## src/rtl/cpu_pkg.sv

```systemverilog
// Shared core definitions: pipeline-control FSM states, PC mux selects and register constants.
package cpu_pkg;

  typedef enum logic [0:0] {
    RUN        = 1'b0,
    REDIR_HOLD = 1'b1
  } pipe_state_e;

  localparam logic       PC_SEL_SEQ   = 1'b0;
  localparam logic       PC_SEL_REDIR = 1'b1;
  localparam logic [4:0] REG_X0       = 5'd0;

  // A load in EX feeding a source register of the instruction in ID; x0 never creates a dependency.
  function automatic logic load_use_hazard(
    input logic       ex_is_load,
    input logic [4:0] ex_rd,
    input logic       use_rs1,
    input logic [4:0] rs1,
    input logic       use_rs2,
    input logic [4:0] rs2
  );
    return ex_is_load && (ex_rd != REG_X0) &&
           ((use_rs1 && (rs1 == ex_rd)) || (use_rs2 && (rs2 == ex_rd)));
  endfunction

endpackage

```

## src/rtl/pipe_perf_cnt.sv

```systemverilog
// Stall and flush event counters for the pipeline control unit; both wrap at 2^CNT_W.
module pipe_perf_cnt #(
  parameter int CNT_W = 32
) (
  input  logic             clk,
  input  logic             rst_n,
  input  logic             stall_i,
  input  logic             flush_i,
  output logic [CNT_W-1:0] stall_cnt_o,
  output logic [CNT_W-1:0] flush_cnt_o
);

  // NOTE: sequential state uses non-blocking assignments so every flop samples pre-edge values.
  always_ff @(posedge clk or negedge rst_n) begin
    if (!rst_n) begin
      stall_cnt_o <= '0;
      flush_cnt_o <= '0;
    end else begin
      if (stall_i) stall_cnt_o <= stall_cnt_o + 1'b1;
      if (flush_i) flush_cnt_o <= flush_cnt_o + 1'b1;
    end
  end

endmodule

```

## src/rtl/pipe_ctrl.sv

```systemverilog
// Five-stage pipeline control: stage enables, bubble flushes and PC mux select, with a redirect
// hold while a fetch is in flight. Optional counters are built with PIPE_CTRL_PERF_EN defined.
module pipe_ctrl
  import cpu_pkg::*;
#(
  parameter int XLEN  = 32
`ifdef PIPE_CTRL_PERF_EN
  ,
  parameter int CNT_W = 32
`endif
) (
  input  logic            clk,
  input  logic            rst_n,
  input  logic [4:0]      id_rs1_addr_i,
  input  logic [4:0]      id_rs2_addr_i,
  input  logic            id_use_rs1_i,
  input  logic            id_use_rs2_i,
  input  logic            ex_is_load_i,
  input  logic [4:0]      ex_rd_addr_i,
  input  logic            ex_redirect_i,
  input  logic [XLEN-1:0] ex_target_i,
  input  logic            im_stall_i,
  input  logic            dm_stall_i,
  output logic            pc_we_o,
  output logic            pc_sel_o,
  output logic [XLEN-1:0] redirect_pc_o,
  output logic            if_id_we_o,
  output logic            id_ex_we_o,
  output logic            ex_mem_we_o,
  output logic            mem_wb_we_o,
  output logic            if_id_flush_o,
  output logic            id_ex_flush_o
`ifdef PIPE_CTRL_PERF_EN
  ,
  output logic [CNT_W-1:0] perf_stall_cnt_o,
  output logic [CNT_W-1:0] perf_flush_cnt_o
`endif
);

  pipe_state_e     state_q, state_d;
  logic [XLEN-1:0] tgt_q, tgt_d;
  logic            lu;
  logic            hold_stalled;

  assign lu = load_use_hazard(ex_is_load_i, ex_rd_addr_i, id_use_rs1_i, id_rs1_addr_i,
                              id_use_rs2_i, id_rs2_addr_i);
  assign hold_stalled = im_stall_i || dm_stall_i;

  always_comb begin
    // NOTE: every output gets a default first so no path through the case can infer a latch.
    state_d       = state_q;
    tgt_d         = tgt_q;
    pc_we_o       = 1'b1;
    pc_sel_o      = PC_SEL_SEQ;
    redirect_pc_o = ex_target_i;
    if_id_we_o    = 1'b1;
    id_ex_we_o    = 1'b1;
    ex_mem_we_o   = 1'b1;
    mem_wb_we_o   = 1'b1;
    if_id_flush_o = 1'b0;
    id_ex_flush_o = 1'b0;

    unique case (state_q)
      RUN: begin
        if (dm_stall_i) begin
          // Whole pipe freezes; redirect and hazard inputs are simply re-presented next cycle.
          pc_we_o     = 1'b0;
          if_id_we_o  = 1'b0;
          id_ex_we_o  = 1'b0;
          ex_mem_we_o = 1'b0;
          mem_wb_we_o = 1'b0;
        end else if (ex_redirect_i && im_stall_i) begin
          // Fetch bus is busy: park the target and replay it once the fetch returns.
          state_d       = REDIR_HOLD;
          tgt_d         = ex_target_i;
          pc_we_o       = 1'b0;
          if_id_we_o    = 1'b0;
          id_ex_flush_o = 1'b1;
        end else if (ex_redirect_i) begin
          pc_sel_o      = PC_SEL_REDIR;
          if_id_flush_o = 1'b1;
          id_ex_flush_o = 1'b1;
        end else if (lu) begin
          pc_we_o       = 1'b0;
          if_id_we_o    = 1'b0;
          id_ex_flush_o = 1'b1;
        end else if (im_stall_i) begin
          pc_we_o       = 1'b0;
          if_id_flush_o = 1'b1;
        end
      end

      REDIR_HOLD: begin
        pc_sel_o      = PC_SEL_REDIR;
        redirect_pc_o = tgt_q;
        id_ex_flush_o = 1'b1;
        id_ex_we_o    = !dm_stall_i;
        ex_mem_we_o   = !dm_stall_i;
        mem_wb_we_o   = !dm_stall_i;
        if (hold_stalled) begin
          pc_we_o    = 1'b0;
          if_id_we_o = 1'b0;
        end else begin
          // The word that finally returns is from the wrong path, so it is dropped.
          if_id_flush_o = 1'b1;
          state_d       = RUN;
        end
      end

      default: state_d = RUN;
    endcase
  end

  always_ff @(posedge clk or negedge rst_n) begin
    if (!rst_n) begin
      state_q <= RUN;
      tgt_q   <= '0;
    end else begin
      state_q <= state_d;
      tgt_q   <= tgt_d;
    end
  end

`ifdef PIPE_CTRL_PERF_EN
  pipe_perf_cnt #(
    .CNT_W(CNT_W)
  ) u_perf (
    .clk         (clk),
    .rst_n       (rst_n),
    .stall_i     (!pc_we_o),
    .flush_i     (if_id_flush_o || id_ex_flush_o),
    .stall_cnt_o (perf_stall_cnt_o),
    .flush_cnt_o (perf_flush_cnt_o)
  );
`endif

endmodule

```

## config.mk

```make
export PLATFORM = ihp-sg13g2
export DESIGN_NAME = pipe_ctrl
export DESIGN_NICKNAME = d
export VERILOG_FILES = /design/src/rtl/cpu_pkg.sv /design/src/rtl/pipe_perf_cnt.sv /design/src/rtl/pipe_ctrl.sv
export SDC_FILE = /design/constraint.sdc
export NUM_CORES = 1
export LEC_CHECK = 0
export BUFFER_PORTS_ARGS = -buffer_cell sg13g2_buf_4
export CAP_MARGIN = 20
export CORE_MARGIN = 18
export CORE_UTILIZATION = 37
export CTS_CLUSTER_SIZE = 5
export DETAILED_ROUTE_END_ITERATION = 8
export PLACE_DENSITY = 0.64
export SYNTH_ARGS = -nofsm -noshare
export SYNTH_HDL_FRONTEND = slang
export SYNTH_SLANG_ARGS = --single-unit
```

## constraint.sdc

```tcl
create_clock -name clk -period 1.1 [get_ports clk]
set_input_delay 0 -clock clk [delete_from_list [all_inputs] [get_ports clk]]
set_output_delay 0 -clock clk [all_outputs]
set_load 0.05 [all_outputs]
```

# After elaboration in Yosys (flattened, before gate mapping)

Index checks and enable logic that the tools add are counted.

Bits in registers: 33
Memories kept: 0
ROM bits: 0
Bits in writable memories: 0
Word-level logic and storage cells: 50
Output and inout port bits: 40
Latch bits: 0

Order comparisons: 0
Reduce and logical (&&, ||, !) cells: 10
Equal/unequal tests: 2
Div/mod/pow operators: 0
Bitwise operators: 2
Multiplexer cells: 34
Shifts and indexed selects: 0
$mul: 0
Add/subtract/negate cells: 0

Operators with widths:

| operator                              | number |
|---|---|
| 32-bit 2-to-1 mux                     | 1 |
| 1-bit 2-to-1 mux                      | 26 |
| 1-bit one-hot mux with 2 select lines | 7 |
| 5-bit == test                         | 2 |
| 1-bit logical AND                     | 5 |
| 5-bit nonzero test                    | 1 |
| 3-bit AND reduction                   | 1 |
| 1-bit logical OR                      | 2 |
| 1-bit NOT                             | 2 |
| 1-bit logical NOT                     | 1 |

# Depth between registers and ports, before layout

Gate-level depths: netlist of run 1.

Word-level depth: 9
Gate-level depth with buffers: 5
Depth with buffers taken out: 5

# Least setup slack after synthesis of run 1

No wires, ideal clock.

Kind: input -> output
From: input ex_rd_addr_i[4]
To: output if_id_we_o
Stages on the path: 4
Arrival: 0.910 ns
Data required time: 1.100 ns
Path slack: 0.190 ns
Path through: or4_1 o21ai_1 nor4_2 nor3_1

Word-level cells in the longest chain between the ends: 9
Elaborated cells between the ends (all ways): 13

Ends and longest elaborated chain:

| element                                   | line            | source |
|---|---|---|
| start, declared                           | pipe_ctrl.sv:19 | `input logic [4:0] ex_rd_addr_i,` |
| 5-bit == test                             | cpu_pkg.sv:23   | `((use_rs1 && (rs1 == ex_rd)) \|\| (use_rs2 && (rs2 == ex_rd)));` |
| 1-bit logical AND                         | cpu_pkg.sv:23   |  |
| 1-bit logical OR                          | cpu_pkg.sv:23   |  |
| 1-bit logical AND (*)                     | cpu_pkg.sv:22   | `return ex_is_load && (ex_rd != REG_X0) &&` |
| 1-bit 2-to-1 mux (*)                      | pipe_ctrl.sv:83 | `end else if (lu) begin` |
| 1-bit 2-to-1 mux (*)                      | pipe_ctrl.sv:79 | `end else if (ex_redirect_i) begin` |
| 1-bit 2-to-1 mux (*)                      | pipe_ctrl.sv:72 | `end else if (ex_redirect_i && im_stall_i) begin` |
| 1-bit 2-to-1 mux (*)                      | pipe_ctrl.sv:65 | `if (dm_stall_i) begin` |
| 1-bit one-hot mux with 2 select lines (*) | pipe_ctrl.sv:63 | `unique case (state_q)` |
| end, declared                             | pipe_ctrl.sv:27 | `output logic if_id_we_o,` |

Every way passes the cells marked *; elsewhere a longest branch is shown, timed or not.

# Worst setup path in the final report of run 1

From: register state_q
To: register tgt_q[5]

Word-level cells in the longest chain between the ends: 2

Ends and longest elaborated chain:

| element                       | line             | source |
|---|---|---|
| start, declared               | pipe_ctrl.sv:40  | `pipe_state_e state_q, state_d;` |
| start signal, assigned        | pipe_ctrl.sv:119 | `state_q <= state_d;` |
| 1-bit NOT                     | n/a              |  |
| 3-bit AND reduction (no line) | n/a              |  |
| end signal, assigned          | pipe_ctrl.sv:120 | `tgt_q <= tgt_d;` |
| end, declared                 | pipe_ctrl.sv:41  | `logic [XLEN-1:0] tgt_q, tgt_d;` |

Every way passes these cells.
A chain may end at the register's enable or synchronous reset.

==> results of run 1 <==
[power by group through the flow]
stage	logic [µW]	registers [µW]	clock network, µW
after global placement	1240	2050	0
after floorplan	798	2030	0
after detailed placement	1250	2060	0
final	1330	2050	609
after CTS	1340	2050	630
after global routing	1400	2070	688
[layout by cell type, fill, tap and decap left out, drive strengths merged]
cell type	netlist	routed
xnor2	2	2
and2	3	3
mux2	64	64
nor2	4	4
xor2	8	8
nand2b	1	1
a22oi	1	1
nor4	3	3
nor3	1	1
o21ai	3	3
or4	1	1
a21o	1	1
dfrbpq	33	33
dlygate4sd3	0	33
nand3b	1	1
buf	10	121
inv	1	8
nor2b	3	3
or2	1	1
a21oi	1	1
[Yosys cell counts]
| library cell | n |
|---|---|
| buf_4 | 1 |
| buf_2 | 4 |
| xnor2_1 | 2 |
| a21o_1 | 1 |
| or4_1 | 1 |
| and2_1 | 3 |
| buf_1 | 2 |
| xor2_1 | 8 |
| dfrbpq_1 | 33 |
| nor4_2 | 3 |
| buf_8 | 3 |
| nand3b_1 | 1 |
| o21ai_1 | 3 |
| a21oi_1 | 1 |
| nor3_1 | 1 |
| or2_1 | 1 |
| nor2_1 | 4 |
| nand2b_1 | 1 |
| mux2_1 | 64 |
| nor2b_1 | 3 |
| a22oi_1 | 1 |
| inv_1 | 1 |
[registers in the layout (all words and copies together), names as in the netlist]
name     count
tgt_q       32
state_q      1
[cell families (layout without fill, tap and decap cells)]
family                    Yosys count  count (layout)  share of synthesized area
xor gates and xnor gates           10              10                     0.0436
and+or+nand+nor                    18              18                     0.0611
DFF                                33              33                      0.486
muxes                              64              64                      0.349
AOI/OAI and AO/OA                   6               6                     0.0180
buffers and inverters              11             162                     0.0425
[layer usage]
layer | up-vias | share of wire | GRT usage
Metal1 | 835 | - | -
Metal2 | 736 | 0.57 | 0.185
Metal5 | - | 0 | 0
Metal3 | 2 | 0.43 | 0.106
Metal4 | 0 | 0.00082 | 0
[how the worst min path moves through the flow]
| stage | start | end | slack, ns | depth (start not counted) |
|---|---|---|---|---|
| floorplan | rst_n | state_q | 0.1 | 0 |
| global placement | ex_target_i[6] | tgt_q[6] | 0.20 | 2 |
| detailed placement | ex_target_i[26] | tgt_q[26] | 0.20 | 2 |
| CTS | im_stall_i | state_q | 0.05 | 3 |
| global route | im_stall_i | state_q | 0.05 | 3 |
| finish | im_stall_i | state_q | 0.06 | 3 |
[critical path: stages (launching register included)]
cell and delay (ns):
dfrbpq_1 0.25, nand3b_1 0.11, buf_4 0.12, buf_1 0.21, mux2_1 0.21
[final cells by class]
| class | instances | share of cell area |
|---|---|---|
| Sequential cell | 33 | 0.299 |
| Clock inverter | 7 | 0.00704 |
| Inverter | 1 | 0.00101 |
| Timing Repair Buffer | 145 | 0.378 |
| Multi-Input combinational cell | 98 | 0.291 |
| Clock buffer | 9 | 0.0241 |
[repair_timing]
action	in CTS	in global routing
hold buffers	33	0
endpoints found under the setup margin	16	24
gates resized for setup	2	2
hold endpoints to repair	35	0
setup buffers	0	0
[per-stage QoR]
stage | power (µW) | hold WS, ns | std cells | worst slack, ns | utilization
4_1_cts | 4020 | 0.0457 | 294 | 0.0152 | 0.631
3_3_place_gp | 3290 | 0.198 | 245 | 0.210 | 0.548
6_report | 3990 | 0.0553 | 293 | 0.0806 | 0.631
2_1_floorplan | 2830 | 0.0970 | 142 | 0.190 | -
5_1_grt | 4160 | 0.0502 | 293 | 0.000675 | 0.631
3_5_place_dp | 3320 | 0.200 | 245 | 0.189 | 0.548
==> flow_metrics.tcl, run 1 <==
set metrics [dict create \
    finalCriticalPeriod_ns 1.02 \
    via_per_inst 5.37 \
    drc 0 \
    taps 0 \
    rsz0062_at_grt "no" \
    wl_um 8540 \
    period_share 0.927 \
    die_w_um 131 \
    path_class "flop to flop" \
    wl_metal3_um 3700 \
    status "completed" \
    drt_pre_antenna_iters 4 \
    finalClockSkew_ns 0.00352 \
    synth_top_cell_by_area "dfrbpq_1" \
    multiInputGateArea_um2 1570 \
    p_sw_uw 1040 \
    cts_inserted_buffers 9 \
    internal-power_uw 2950 \
    ir_drop_mv 9.86 \
    final_area_um2 5410 \
    yosysUniqueCellTypes 22 \
    drive_gt1_frac 0.379 \
    area_growth_pct 62.6 \
    cp-end-kind "flop" \
    cts.clk_slew.worst_paths_ns 0.04 \
    wl_metal2_um 4830 \
    rows 24 \
    start_kind "flop" \
    track_usage 0.0703 \
    grt_start_max_net_pins 9 \
    initial_core_util 0.388 \
    metal4_length_um 7 \
    drt_iter0_drc 62 \
    synthCells 142 \
    grt_overflow_total 0 \
    cap_violations 0 \
    clk_path_buf_depth 2 \
    tns_ns 0 \
    p_leak_uw 0.255 \
    cts_tree "built" \
    drv_slew 0 \
    cp-startpoint "state_q" \
    place_congestion 0.627 \
    syn_area_per_cell_um2 23.4 \
    antennaDiodeCount 0 \
    synth.area.top_cells "dfrbpq_1 (49%), mux2_1 (35%), xor2_1 (3.5%)" \
    worstPathArrival_ns 1.12 \
    htree_num_levels 3 \
    vias 1573 \
    required_ns 1.20 \
    yosysSeqAreaShare 0.486 \
    drv_fanout 0 \
    reg2reg_to "tgt_q[5]" \
    swShare 0.261 \
    ios 95 \
    core_area_um2 8580 \
    max_freq_ghz 0.981 \
    hold_viol 0 \
    synth_nets 197 \
    powerDensity_nw_per_um2 737 \
    fp.dieH_um 131 \
    yosysTopAreaCellShare 0.486 \
    grt_pass1_vias 1827 \
    clock_power_share 0.153 \
    wire_per_inst_um 29.2 \
    max_slew_margin 0.910 \
    io_buffers 94 \
    hp-class "primary input to flop" \
    synth-seq-cells 33 \
    regArea_um2 1620 \
    cts.sinks 33 \
    fin_nets 343 \
    worstReg2RegStart "state_q" \
    comb_power_share 0.333 \
    clk_latency_ns 0.22 \
    setup_viol 0 \
    worstPathMaxFanout 8 \
    root_buffer "buf_4" \
    ant_nets 0 \
    grt_first_pass_wirelength_um 13200 \
    dp_hpwl_um 6780 \
    yosys_warnings 1 \
    final.fill_count 413 \
    rr_worst_depth 4 \
    place_area_um2 4700 \
    antenna_found_initial 0 \
    crit_path_end "tgt_q[5]" \
    dieArea_um2 17100 \
    rrSetupSlack_ns 0.08 \
    pwr-share-seq 0.514 \
    synth_area_um2 3330 \
    worstMarginPinSlew_ns 0.226 \
]
No activity file was read; power rests on OpenSTA's default activity.
==> run 2, diff against run 1 <==
--- a/config.mk
+++ b/config.mk
@@ -12,4 +12,5 @@
 export CTS_CLUSTER_SIZE = 5
 export DETAILED_ROUTE_END_ITERATION = 8
+export HOLD_SLACK_MARGIN = 0.08
 export PLACE_DENSITY = 0.64
 export SYNTH_ARGS = -nofsm -noshare
==> constraint.sdc (replaced) <==
create_clock -name clk -period 1.1 [get_ports clk]
set_input_delay 0 -clock clk [delete_from_list [all_inputs] [get_ports clk]]
set_output_delay 0 -clock clk [all_outputs]
set_load 0.1 [all_outputs]
==> run 2 against run 1 <==
Effect of this change:
- sequential power barely moved
- design area rose by 1.8%
- maximum frequency rose by 0.83%
- sequential share of layout area fell by 0.52 points
- utilization rose by 1.1 points
- sequential cell count did not move
- worst setup slack improved by 0.0084 ns
- count of clock-buffer cells in the layout did not move
- die area did not move
- combinational power rose by 32%
- non-clock buffer count rose by 3
- largest power group unchanged
==> flow_metrics.tcl, run 2 (synthesis gave the netlist of run 1 again) <==
set metrics [dict create \
    status "completed" \
    initial_core_util 0.388 \
    final_cell_mix "buf_4 (106), mux2_1 (64), dlygate4sd3_1 (36)" \
    required_ns 1.10 \
    cts_tree "built" \
    setup_viol 0 \
    worstPathArrival_ns 1.01 \
    cts.clk_slew.worst_paths_ns 0.04 \
    dieArea_um2 17100 \
    clk_latency_ns 0.22 \
    wire_per_inst_um 27.7 \
    final_common_cell "buf_4" \
    cap_violations 0 \
    clk_path_buf_depth 2 \
    max_slew_margin 0.908 \
    wl_um 8200 \
    antennaDiodeCount 0 \
    final_area_um2 5510 \
    hp-class "primary input to flop" \
    grt_pass1_vias 1747 \
    ios 95 \
    hold_viol 0 \
    grt_first_pass_wirelength_um 12700 \
    largestRegisters "tgt_q (32), state_q (1)" \
    cts_inserted_buffers 9 \
    powerDensity_nw_per_um2 802 \
    slowest_delay_ns 0.20 \
    htree_num_levels 3 \
    multiInputGateArea_um2 1590 \
    taps 0 \
    tns_ns 0 \
    vias 1540 \
    grt_overflow_total 0 \
    area_growth_pct 65.5 \
    place_congestion 0.538 \
    die_w_um 131 \
    period_share 0.919 \
    drv_fanout 0 \
    worstPathMaxFanout 5 \
    crit_family "buffers and inverters" \
    largest_reg_flops 32 \
    final.fill_count 399 \
    path_cells "buf_2, nor2_2, and2_1, o21ai_1, a21oi_2, buf_8" \
    dp_hpwl_um 6420 \
    cp_num_buf_inv 2 \
    regMostFlops "tgt_q" \
    dp.cells 244 \
    drc 0 \
    regArea_um2 1620 \
    drt_pre_antenna_iters 3 \
    p_leak_uw 0.253 \
    core_area_um2 8580 \
    drt_iter0_drc 66 \
    drv_slew 0 \
    critPathSlowestCell "dfrbpq_1" \
    finalCoreUtilization 0.642 \
    antenna_found_initial 0 \
    fin_nets 346 \
    rows 24 \
    layout.cells.non_filler 296 \
    cp-end-kind "output pin" \
    fin_total_pwr_uw 4410 \
    drive_gt1_frac 0.399 \
    ir_drop_mv 7.49 \
    finalClockSkew_ns 0.00412 \
    start_kind "flop" \
    place_area_um2 4700 \
    root_buffer "buf_4" \
    via_per_inst 5.20 \
    fp.dieH_um 131 \
    track_usage 0.0669 \
    path_class "flop to output pin" \
    worstMarginPinSlew_ns 0.230 \
    max_freq_ghz 0.989 \
    io_buffers 94 \
    grt_start_max_net_pins 9 \
    finalCriticalPeriod_ns 1.01 \
    cts.sinks 33 \
    ant_nets 0 \
]
==> run 2: cell types whose count changed in the layout (fill, tap and decap cells not counted), sizes merged <==
| cell | delta |
|---|---|
| dlygate4sd3 | +3 |
==> run 2: metal layers <==
metal,GRT usage,vias up,wire (µm)
Metal5,0,-,0
Metal3,0.0932,0,3200
Metal2,0.187,696,5000
Metal1,-,844,-
Metal4,0,0,0
==> run 2: worst paths after layout <==
| check | cells past startpoint | slack (ns) | startpoint | to |
|---|---|---|---|---|
| max in group asynchronous | 3 | 0.45 | rst_n | tgt_q[4] |
| worst max register to register | 4 | 0.20 | state_q | tgt_q[17] |
| min in group asynchronous | 2 | 0.35 | rst_n | tgt_q[7] |
| worst min register to register | 1 | 0.32 | tgt_q[29] | tgt_q[29] |
| worst min-delay path | 4 | 0.10 | ex_redirect_i | state_q |
| worst max-delay path | 6 | 0.09 | state_q | if_id_flush_o |
==> run 2: layout make-up <==
cell class | instances | area share
clock inverter | 7 | 0.00692
clock buffer | 9 | 0.0237
inverter | 1 | 0.00132
timing repair buffer | 148 | 0.386
sequential | 33 | 0.294
multi-input combinational | 98 | 0.288
==> run 2: report_power, final <==
group | internal (µW) | switching, µW | total, µW
registers | 1960 | 88.4 | 2050
clock network | 318 | 296 | 615
logic | 699 | 1060 | 1750
total | 2970 | 1440 | 4410
==> run 2: metrics by stage <==
| stage | setup slack, ns | hold slack (ns) |
|---|---|---|
| 2_1_floorplan | -0.0363 | 0.0970 |
| 3_3_place_gp | 0.159 | 0.199 |
| 3_5_place_dp | 0.105 | 0.200 |
| 4_1_cts | 0.00103 | 0.0864 |
| 5_1_grt | -0.00489 | 0.116 |
| 6_report | 0.0890 | 0.105 |
==> run 2: tightest hold or removal path, delay by kind of cell <==
kind                   cells  cell delay (ns)
AND/OR/NAND/NOR            3             0.21
buffers and inverters      1             0.07
==> run 2: what timing repair did <==
action                                 in CTS  in global routing
resized for setup                           4                  9
setup endpoints to repair                  23                 36
setup buffers                               0                  0
endpoints found under the hold margin      35                  0
hold buffers                               36                  0
